--- src/rtl/game_controller.sv ---
// game_controller: game-state and collision stage for the flappy-bird VGA design.
// Watches the per-pixel bird/pipe flags on the shared x/y scan and latches any
// collision seen during a frame. It runs the IDLE/PLAY/OVER sequence, keeps a
// 2-digit BCD score, and drives resetGame back to the bird and pipe stages.
// Optional feature: define GAME_CONTROLLER_HIGH_SCORE_EN to add a persistent
// best-score register on the best_tens/best_ones outputs.
module game_controller #(
    parameter int unsigned H_MAX       = 639,
    parameter int unsigned V_MAX       = 479,
    parameter int unsigned GROUND_Y    = 440,
    parameter int unsigned OVER_FRAMES = 60
) (
    input  logic       clk,
    input  logic       reset,
    input  logic       press,
    input  logic [9:0] x,
    input  logic [8:0] y,
    input  logic       bird_on,
    input  logic       pipe_on,
    input  logic       pipe_pass,
    output logic       resetGame,
    output logic       playing,
    output logic       gameOver,
    output logic       frame_tick,
    output logic [3:0] score_tens,
    output logic [3:0] score_ones
`ifdef GAME_CONTROLLER_HIGH_SCORE_EN
    ,
    output logic [3:0] best_tens,
    output logic [3:0] best_ones
`endif
);

    localparam int unsigned CW = $clog2(OVER_FRAMES + 1);
    localparam logic [CW-1:0] OVER_MAX = CW'(OVER_FRAMES);

    typedef enum logic [1:0] {
        IDLE = 2'd0,
        PLAY = 2'd1,
        OVER = 2'd2
    } state_e;

    state_e        state_q, state_d;
    logic          hit_q, hit_d;
    logic [CW-1:0] cnt_q, cnt_d;
    logic [3:0]    score_tens_q, score_tens_d;
    logic [3:0]    score_ones_q, score_ones_d;
    logic          reset_game_q, reset_game_d;
    logic          playing_q, playing_d;
    logic          game_over_q, game_over_d;
    logic          frame_tick_q, frame_tick_d;
`ifdef GAME_CONTROLLER_HIGH_SCORE_EN
    logic [3:0]    best_tens_q, best_tens_d;
    logic [3:0]    best_ones_q, best_ones_d;
`endif

    logic frame_end;
    logic hit_now;

    assign frame_end = (x == 10'(H_MAX)) && (y == 9'(V_MAX));
    assign hit_now   = bird_on && (pipe_on || (y >= 9'(GROUND_Y)));

    // Next-state logic for the IDLE/PLAY/OVER sequence; illegal codes fall back to IDLE.
    always_comb begin
        state_d = state_q;
        case (state_q)
            IDLE: begin
                if (press) state_d = PLAY;
            end
            PLAY: begin
                if (frame_end && (hit_q || hit_now)) state_d = OVER;
            end
            OVER: begin
                if (press && (cnt_q == OVER_MAX)) state_d = IDLE;
            end
            default: state_d = IDLE;
        endcase
    end

    // Collision latch, over-frame counter and BCD score updates.
    always_comb begin
        hit_d        = hit_q;
        cnt_d        = '0;
        score_tens_d = score_tens_q;
        score_ones_d = score_ones_q;

        if ((state_q == PLAY) && hit_now) hit_d = 1'b1;
        if (frame_end)                    hit_d = 1'b0;
        if (state_d != state_q)           hit_d = 1'b0;

        if ((state_q == OVER) && (state_d == OVER)) begin
            cnt_d = cnt_q;
            if (frame_end && (cnt_q != OVER_MAX)) cnt_d = cnt_q + 1'b1;
        end

        case (state_q)
            PLAY: begin
                // A pass on the transition cycle still counts.
                if (pipe_pass) begin
                    if (score_ones_q == 4'd9) begin
                        score_ones_d = 4'd0;
                        score_tens_d = (score_tens_q == 4'd9) ? 4'd0 : score_tens_q + 4'd1;
                    end else begin
                        score_ones_d = score_ones_q + 4'd1;
                    end
                end
            end
            OVER: begin
                if (state_d == IDLE) begin
                    score_tens_d = '0;
                    score_ones_d = '0;
                end
            end
            default: begin
                score_tens_d = '0;
                score_ones_d = '0;
            end
        endcase
    end

    // Registered status outputs follow the next state so they line up with state_q.
    always_comb begin
        reset_game_d = (state_d == IDLE);
        playing_d    = (state_d == PLAY);
        game_over_d  = (state_d == OVER);
        frame_tick_d = frame_end;
    end

`ifdef GAME_CONTROLLER_HIGH_SCORE_EN
    // Best score captured on entry to OVER, using the score as it lands that cycle.
    always_comb begin
        best_tens_d = best_tens_q;
        best_ones_d = best_ones_q;
        if ((state_q == PLAY) && (state_d == OVER) &&
            ({score_tens_d, score_ones_d} > {best_tens_q, best_ones_q})) begin
            best_tens_d = score_tens_d;
            best_ones_d = score_ones_d;
        end
    end
`endif

    // State and output registers with synchronous reset.
    always_ff @(posedge clk) begin
        if (reset) begin
            state_q      <= IDLE;
            hit_q        <= 1'b0;
            cnt_q        <= '0;
            score_tens_q <= '0;
            score_ones_q <= '0;
            reset_game_q <= 1'b1;
            playing_q    <= 1'b0;
            game_over_q  <= 1'b0;
            frame_tick_q <= 1'b0;
`ifdef GAME_CONTROLLER_HIGH_SCORE_EN
            best_tens_q  <= '0;
            best_ones_q  <= '0;
`endif
        end else begin
            state_q      <= state_d;
            hit_q        <= hit_d;
            cnt_q        <= cnt_d;
            score_tens_q <= score_tens_d;
            score_ones_q <= score_ones_d;
            reset_game_q <= reset_game_d;
            playing_q    <= playing_d;
            game_over_q  <= game_over_d;
            frame_tick_q <= frame_tick_d;
`ifdef GAME_CONTROLLER_HIGH_SCORE_EN
            best_tens_q  <= best_tens_d;
            best_ones_q  <= best_ones_d;
`endif
        end
    end

    assign resetGame  = reset_game_q;
    assign playing    = playing_q;
    assign gameOver   = game_over_q;
    assign frame_tick = frame_tick_q;
    assign score_tens = score_tens_q;
    assign score_ones = score_ones_q;
`ifdef GAME_CONTROLLER_HIGH_SCORE_EN
    assign best_tens  = best_tens_q;
    assign best_ones  = best_ones_q;
`endif

endmodule

--- config.mk ---
export PLATFORM = asap7
export DESIGN_NAME = game_controller
export DESIGN_NICKNAME = d
export VERILOG_FILES = /design/src/rtl/game_controller.sv
export SDC_FILE = /design/constraint.sdc
export NUM_CORES = 1
export LEC_CHECK = 0
export BUFFER_PORTS_ARGS = -buffer_cell BUFx2_ASAP7_75t_R
export CAP_MARGIN = 20
export CORE_AREA = 1.5 1.5 7.7 7.9
export CORNER = BC
export DETAILED_ROUTE_END_ITERATION = 10
export DIE_AREA = 0 0 9.2 9.4
export PLACE_DENSITY = 0.75
export SLEW_MARGIN = 20
export SYNTH_ARGS = -nofsm -noshare
export SYNTH_HDL_FRONTEND = slang
export SYNTH_SLANG_ARGS = --single-unit
--- constraint.sdc ---
# times in ps, capacitances in fF
create_clock -name clk -period 180 [get_ports clk]
set_input_delay 9 -clock clk [delete_from_list [all_inputs] [get_ports clk]]
set_output_delay 9 -clock clk [all_outputs]
set_load 2 [all_outputs]
==> impl_metrics.json, run 1 <==
{
  "synthArstFlopShare_pct": 0,
  "die_h_um": 9.40,
  "cts_made_buffers": 3,
  "grt_pass1_vias": 1413,
  "grt_max_degree": 12,
  "cts_setup_buffers": 0,
  "grt_pass1_wl_um": 611,
  "drt-pass1-iter-count": 2,
  "place.gp.congestion": 0.513,
  "fin_area_um2": 22.6,
  "nets": 214,
  "initial_core_util_pct": 45.3,
  "via_count": 1446,
  "drive_above_1_share_pct": 44.7,
  "cap_violations": 0,
  "initialDrtViolationCount": 22,
  "fillCellCount": 214,
  "r2r_setup_slack_ps": 11,
  "min_period_ps": 169,
  "fp.dieArea_um2": 86.5,
  "worstMarginPinSlew_ps": 44.5,
  "end_kind": "register",
  "multi_input_comb_area_um2": 10.5,
  "drc": 0,
  "ys_seq_elements": 19,
  "tritoncts": "done",
  "cp.required_ps": 210,
  "finalHoldViolCount": 0,
  "area_growth_pct": 30.3,
  "wl_m4_um": 42,
  "slew_headroom_pct": 86.1,
  "clock.fmax_mhz": 5930,
  "final_cells": 234,
  "power_mw": 0.337,
  "finalClockSkew_ps": 4.30,
  "status": "finished, final reports clean",
  "final_util_pct": 59.0,
  "crit_path_top_delay_cell": "DFFHQNx1",
  "viasPerCell": 6.18,
  "synth_nets": 164,
  "wire_per_inst_um": 1.59,
  "hold_path_class": "in2reg",
  "synthFlopType": "DFFHQNx1",
  "place_area_um2": 21.9,
  "final.setup.worst_slack_ps": 11.4,
  "avgSynthCellArea_um2": 0.125,
  "synth.yosys.seq_area_share_pct": 32.0,
  "grt_overflow_total": 0,
  "finalSetupViolations": 0,
  "cts.sink_count": 19,
  "port_buffers": 36,
  "setup_tns_ps": 0,
  "syn-instance-count": 139,
  "wl_m3_um": 178,
  "routed_wl_um": 371,
  "placedCellCount": 227,
  "io_pins": 37,
  "num_rows": 23,
  "clk_latency_ps": 36,
  "cts_buffer_depth": 2,
  "regArea_um2": 5.55,
  "yosysWarnings": 1,
  "critical_path.max_stage_delay_ps": 51,
  "crit_buf_inv": 1,
  "wl_m2_um": 136,
  "synth.distinct_cells": 32,
  "fin_crit_sh_pct": 93.6,
  "leakage_nw": 14.1,
  "rsz0062_at_grt": "no",
  "dp_slack_ps": -0.485,
  "design.core.area_um2": 38.2,
  "dp_hpwl_um": 311,
  "maxSlewViolCount": 0,
  "holdWs_ps": 1.09,
  "p_per_area_nw_per_um2": 14900,
  "path_cells": "INVx1 -> AND3x1 -> AND5x1 -> AO221x1",
  "antenna_left": 0,
  "ir_drop_v": 0.00579,
  "synthesis.area_um2": 17.3,
  "worstPathArrival_ps": 199,
  "htreeDepth": 1,
  "path_class": "reg2reg",
  "diodes": 0,
  "die_width_um": 9.20,
  "clkTransAtPathRegs_ps": 28,
  "start_kind": "register",
  "critPathTopFamily": "simple AND/OR/NAND/NOR gates",
  "cp_max_fo": 6,
  "gr-usage-all-layers_pct": 5.33,
  "cts-root-buf": "BUFx2"
}
## worst register-to-register path: stages (launching register included)
cell	delay [ps]
DFFHQNx1	51
INVx1	27
AND3x1	35
AND5x1	32
AO221x1	19
## cell type report
cell class                      count  area share, %
Timing Repair Buffer               50           16.9
Tap cell                           46           5.95
Inverter                           21           4.14
Clock buffer                        4           2.00
Multi-Input combinational cell     94           46.4
Sequential cell                    19           24.6
## cell usage after synthesis (all sizes together) (2+ instances only)
| master | n | share of area, % |
|---|---|---|
| OA21 | 7 | 4.1 |
| AOI211 | 2 | 2.0 |
| AND2 | 4 | 2.0 |
| DFFHQN | 19 | 32 |
| INV | 21 | 5.4 |
| AND3 | 15 | 7.6 |
| OR2 | 4 | 2.2 |
| AO221 | 2 | 1.7 |
| NAND2 | 4 | 2.0 |
| XNOR2 | 2 | 1.9 |
| AND4 | 8 | 4.8 |
| AO31 | 2 | 2.7 |
| OR4 | 2 | 1.2 |
| OR5 | 2 | 1.3 |
| AOI21 | 7 | 4.7 |
| BUF | 5 | 2.2 |
| OR3 | 5 | 2.5 |
| AND5 | 6 | 6.1 |
| NOR2 | 8 | 4.4 |
| OA211 | 4 | 2.7 |
| AO21 | 6 | 3.0 |
## report_power, final
part           internal, mW  switching (mW)  leakage, nW
Clock                0.0601          0.0536        0.359
Sequential            0.162         0.00243         3.15
Combinational        0.0293          0.0293         10.6
## layer usage
metal,GRT usage (%),share of wire [%]
M7,0,0
M6,0,0
M5,2.21,3.5
M4,2.78,11
M3,10.8,48
M2,10.2,37
## sequential cells by signal, indices dropped and copies added, names as in the netlist
| signal | flops |
|---|---|
| cnt_q | 6 |
| frame_tick | 1 |
| hit_q | 1 |
| resetGame | 1 |
| score_ones | 4 |
| score_tens | 4 |
| state_q | 2 |
## kinds of logic (layout without fill, tap and decap cells)
logic type / after synthesis / after routing / share of synthesized area, %
xor gates and xnor gates: 3 / 3 / 2.86
buffers and inverters: 26 / 75 / 7.58
AOI/OAI and AO/OA: 32 / 32 / 22.5
and+or+nand+nor: 59 / 59 / 35.0
DFF: 19 / 19 / 32.0
## layout by cell type, fill, tap and decap left out, types with 2 or more instances in the layout
| cell | instances |
|---|---|
| AND5x1 | 4 |
| DFFHQNx1 | 18 |
| AOI21x1 | 7 |
| BUFx3 | 11 |
| AND2x2 | 4 |
| OR5x1 | 2 |
| NOR2x1 | 7 |
| OR2x2 | 3 |
| AND4x1 | 7 |
| BUFx2 | 42 |
| AO31x2 | 2 |
| INVx1 | 20 |
| OA21x2 | 7 |
| AO221x1 | 2 |
| AND5x2 | 2 |
| NAND2x1 | 4 |
| AO21x1 | 5 |
| AOI211x1 | 2 |
| AND3x1 | 15 |
| OA211x2 | 4 |
| OR3x1 | 5 |
| OR4x1 | 2 |
## path summary, 6_finish.rpt
kind | end | depth (start not counted) | startpoint
worst max-delay path | score_tens[3]$_SDFFE_PP0P_ | 4 | state_q[0]$_SDFF_PP0_
worst min-delay path | hit_q$_SDFFE_PP0P_ | 3 | pipe_on
worst max register to register | score_tens[3]$_SDFFE_PP0P_ | 4 | state_q[0]$_SDFF_PP0_
worst min register to register | score_ones[0]$_SDFFE_PP0P_ | 2 | score_ones[0]$_SDFFE_PP0P_
## timing repair
item | CTS | global route
setup endpoints to repair | 0 | 4
resized for setup | 0 | 1
hold buffers | 3 | 0
endpoints found under the hold margin | 4 | 0
Note: power is estimated with default switching activity, not from simulation.
==> run 2, diff against run 1 <==
Settings changed: CORE_AREA 1.5 1.5 7.7 7.9 to 1.5 1.5 9.1 9.3, DIE_AREA 0 0 9.2 9.4 to 0 0 10.6 10.8, PLACE_DENSITY 0.75 to unset.
==> impl_metrics.json, run 2 (same netlist as run 1, synthesis figures left out) <==
{
  "final_util_pct": 39.9,
  "ir_drop_v": 0.00272,
  "hold_start": "reset",
  "leakage_nw": 14.3,
  "top_register": "cnt_q",
  "dp_slack_ps": 7.80,
  "cp_max_fo": 9,
  "cts_buffer_depth": 2,
  "routed_wl_um": 363,
  "grt_max_degree": 11,
  "fp.dieArea_um2": 114,
  "design.core.area_um2": 57.2,
  "worst_hold_path.endpoint": "score_ones[0]$_SDFFE_PP0P_",
  "gr-usage-all-layers_pct": 4.03,
  "fin_crit_sh_pct": 93.8,
  "worstPathArrival_ps": 196,
  "htreeDepth": 1,
  "slew_headroom_pct": 88.3,
  "post_cts_resized": 0,
  "area_growth_pct": 31.9,
  "final_cell_mix": "42 x BUFx2, 20 x INVx1, 18 x DFFHQNx1, 15 x AND3x1, 12 x BUFx3",
  "status": "finished, final reports clean",
  "r2r-end": "score_tens[2]$_SDFFE_PP0P_",
  "finalSetupViolations": 0,
  "cp.required_ps": 207,
  "initial_core_util_pct": 30.3,
  "cts_made_buffers": 3,
  "clk_latency_ps": 34,
  "num_rows": 28,
  "grt_pass1_wl_um": 599,
  "min_path_cells": 3,
  "nets": 215,
  "tritoncts": "done",
  "die_width_um": 10.6,
  "largest_register_ff_count": 6,
  "cts_hold_buf": 2,
  "rr_worst_depth": 6,
  "cts-root-buf": "BUFx2",
  "r2r_setup_slack_ps": 11,
  "dp_hpwl_um": 311,
  "final.setup.worst_slack_ps": 11.2,
  "via_count": 1400,
  "finalClockSkew_ps": 2.64,
  "min_period_ps": 169,
  "fin_area_um2": 22.8,
  "place_area_um2": 22.4,
  "die_h_um": 10.8,
  "cts.sink_count": 19,
  "finalHoldViolCount": 0,
  "clkTransAtPathRegs_ps": 24,
  "port_buffers": 36,
  "initialDrtViolationCount": 22,
  "antenna_left": 0,
  "grt_overflow_total": 0,
  "end_kind": "register",
  "rsz0062_at_grt": "no",
  "p_per_area_nw_per_um2": 13300,
  "hold_path_class": "in2reg",
  "drt-pass1-iter-count": 4,
  "final_common_cell": "BUFx2",
  "drc": 0,
  "maxSlewViolCount": 0,
  "cap_violations": 0,
  "wire_per_inst_um": 1.48,
  "holdWs_ps": 0.662,
  "r2r_start": "cnt_q[2]$_SDFFE_PP0P_",
  "io_pins": 37,
  "path_class": "reg2reg",
  "crit_start": "cnt_q[2]$_SDFFE_PP0P_",
  "start_kind": "register",
  "grt_pass1_vias": 1378,
  "drive_above_1_share_pct": 44.4,
  "viasPerCell": 5.71,
  "cts_setup_buffers": 0,
  "clock.fmax_mhz": 5930,
  "diodes": 0,
  "worstMarginPinSlew_ps": 37.4,
  "place.gp.congestion": 0.512
}
## run 2: final cells by class
type | instances | area, um^2
clock buffer | 4 | 0.292
fill | 307 | 34.3
inverter | 21 | 0.933
multi-input combinational | 94 | 10.5
tap | 56 | 1.63
sequential | 19 | 5.55
timing repair buffer | 51 | 3.97
## run 2: worst max-delay path by stage
stage	endpoint	slack, ps	depth (start not counted)
5_1_grt	score_tens[2]$_SDFFE_PP0P_	7	6
3_5_place_dp	cnt_q[5]$_SDFFE_PP0P_	8	6
2_1_floorplan	score_ones[2]$_SDFFE_PP0P_	-2	5
6_report	score_tens[2]$_SDFFE_PP0P_	11	6
3_3_place_gp	cnt_q[5]$_SDFFE_PP0P_	8	6
4_1_cts	score_tens[2]$_SDFFE_PP0P_	11	6
## run 2: critical path, stage by stage, from the launching register on
cell and delay [ps]:
DFFHQNx2 49, NOR2x2 10, AND4x2 32, AO21x1 18, BUFx6f 16, AO31x2 16
OA211x2 19
## run 2: stage by stage
stage / power (mW) / setup TNS [ps] / cells
3_5_place_dp: 0.230 / 0 / 239
3_3_place_gp: 0.230 / 0 / 239
6_report: 0.304 / 0 / 245
2_1_floorplan: 0.206 / -4.25 / 139
4_1_cts: 0.306 / 0 / 245
5_1_grt: 0.314 / 0 / 245
## run 2: layer usage
| metal | vias up | wire [um] | GRT usage (%) |
|---|---|---|---|
| M1 | 601 | - | - |
| M2 | 716 | 159 | 8.64 |
| M3 | 75 | 148 | 7.29 |
| M4 | 8 | 46 | 2.45 |
| M5 | 0 | 9 | 1.42 |
| M6 | 0 | 0 | 0 |
| M7 | - | 0 | 0 |
## run 2: power by group
group / internal [mW] / switching, mW
registers: 0.162 / 0.00168
clock network: 0.0298 / 0.0503
logic: 0.0301 / 0.0299
==> run 3, diff against run 2 <==
Settings changed: CORE_AREA 1.5 1.5 9.1 9.3 to 1.5 1.5 7.6 7.8, CTS_BUF_LIST set to BUFx8_ASAP7_75t_R, DIE_AREA 0 0 10.6 10.8 to 0 0 9.1 9.3, PLACE_DENSITY set to 0.77.
==> impl_metrics.json, run 3 (same netlist as run 1, synthesis figures left out) <==
{
  "nets": 213,
  "combPwrFrac_pct": 16.6,
  "final_cell_mix": "37 x BUFx2, 20 x INVx1, 18 x DFFHQNx1, 15 x AND3x1, 12 x BUFx3",
  "die_h_um": 9.30,
  "power_mw": 0.357,
  "wl_m3_um": 166,
  "finalSetupViolations": 0,
  "place.gp.congestion": 0.523,
  "fin_crit_sh_pct": 93.2,
  "cp.required_ps": 212,
  "hold_path_class": "in2reg",
  "num_rows": 22,
  "area_growth_pct": 30.4,
  "design.core.area_um2": 35.9,
  "cts.sink_count": 19,
  "start_kind": "register",
  "place_area_um2": 21.9,
  "hold_start": "reset",
  "wl_m2_um": 129,
  "maxSlewViolCount": 0,
  "netSwitchingPower_mw": 0.0861,
  "final_util_pct": 62.8,
  "fp.dieArea_um2": 84.6,
  "grt_pass1_vias": 1405,
  "cts-root-buf": "BUFx8",
  "port_buffers": 36,
  "final.setup.worst_slack_ps": 12.3,
  "finalClockSkew_ps": 1.22,
  "finalHoldViolCount": 0,
  "cts_made_buffers": 3,
  "wire_per_inst_um": 1.57,
  "grt_overflow_total": 0,
  "r2r_start": "cnt_q[2]$_SDFFE_PP0P_",
  "worstPathArrival_ps": 200,
  "final_cells": 231,
  "viasPerCell": 6.28,
  "io_pins": 37,
  "worstMarginPinSlew_ps": 44.8,
  "clk_latency_ps": 34,
  "largest_register_ff_count": 6,
  "cp_max_fo": 3,
  "die_width_um": 9.10,
  "final_common_cell": "BUFx2",
  "htreeDepth": 1,
  "switching_share_pct": 24.1,
  "path_class": "reg2reg",
  "via_count": 1451,
  "dp_slack_ps": -1.38,
  "drt-pass1-iter-count": 4,
  "clkTransAtPathRegs_ps": 12,
  "rsz0062_at_grt": "no",
  "tritoncts": "done",
  "fin_area_um2": 22.6,
  "power.internal_mw": 0.271,
  "cts_buffer_depth": 2,
  "min_period_ps": 168,
  "crit_start": "cnt_q[2]$_SDFFE_PP0P_",
  "p_per_area_nw_per_um2": 15800,
  "wl_m4_um": 53,
  "end_kind": "register",
  "placedCellCount": 226,
  "cap_violations": 0,
  "grt_max_degree": 12,
  "diodes": 0,
  "status": "finished, final reports clean",
  "ir_drop_v": 0.00549,
  "p_seq_share_pct": 46.6,
  "slew_headroom_pct": 86.0,
  "initialDrtViolationCount": 24,
  "drive_above_1_share_pct": 44.4,
  "antenna_left": 0,
  "dp_hpwl_um": 307,
  "clkPwrFrac_pct": 36.8,
  "gr-usage-all-layers_pct": 5.40,
  "grt_pass1_wl_um": 605,
  "initial_core_util_pct": 48.2,
  "top_register": "cnt_q",
  "leakage_nw": 14.2,
  "clock.fmax_mhz": 5960,
  "routed_wl_um": 363,
  "drc": 0
}
==> run 3: cell count changes in the layout (fill, tap and decap cells not counted), sizes merged <==
cell / before / now
BUF: 55 / 52
INV: 21 / 22
==> run 3: routing by layer <==
layer	global-route usage, %	up-vias	share of wire, %
M7	0	-	0
M6	0	0	0
M5	2.17	0	3.6
M4	3.20	12	15
M3	10.5	89	46
M2	10.5	754	36
M1	-	596	-
==> run 3: power groups by stage <==
| stage | clock [mW] | sequential, mW | combinational [mW] |
|---|---|---|---|
| floorplan | 0 | 0.172 | 0.0339 |
| global placement | 0 | 0.171 | 0.0579 |
| detailed placement | 0 | 0.171 | 0.0587 |
| CTS | 0.132 | 0.166 | 0.0595 |
| global route | 0.136 | 0.166 | 0.0621 |
| finish | 0.132 | 0.166 | 0.0593 |
==> run 3: worst max-delay path: stages (launching register included) <==
cell and delay, ps:
DFFHQNx2 46, NOR2x2 12, AND4x2 30, BUFx3 16, AOI211x1 15, OR2x2 21, OA211x2 25
==> run 3: area by class of cell <==
class,count,area [um^2]
fill,190,13.4
multi-input combinational,94,10.5
sequential,19,5.55
timing repair buffer,49,3.75
tap,44,1.28
inverter,21,0.933
clock buffer,3,0.525
clock inverter,1,0.0583
==> run 3: path summary, 6_finish.rpt <==
kind | to | slack (ps) | depth (start not counted)
max | score_ones[2]$_SDFFE_PP0P_ | 12 | 6
max reg2reg | score_ones[2]$_SDFFE_PP0P_ | 12 | 6
min | state_q[0]$_SDFF_PP0_ | 3 | 3
min reg2reg | score_ones[0]$_SDFFE_PP0P_ | 55 | 2
==> run 3: repair_timing <==
item / in CTS / in global routing
resized for setup: 0 / 1
endpoints found under the setup margin: 0 / 1
hold buffers: 1 / 0
setup buffers: 0 / 0
hold endpoints to repair: 3 / 0
==> run 3: stage by stage <==
| stage | hold WS, ps | setup TNS (ps) |
|---|---|---|
| after CTS | 2.53 | 0 |
| after global placement | 28.0 | 0 |
| after floorplan | 23.8 | -4.25 |
| after detailed placement | 27.7 | -2.25 |
| final | 3.27 | 0 |
| after global routing | 4.16 | 0 |
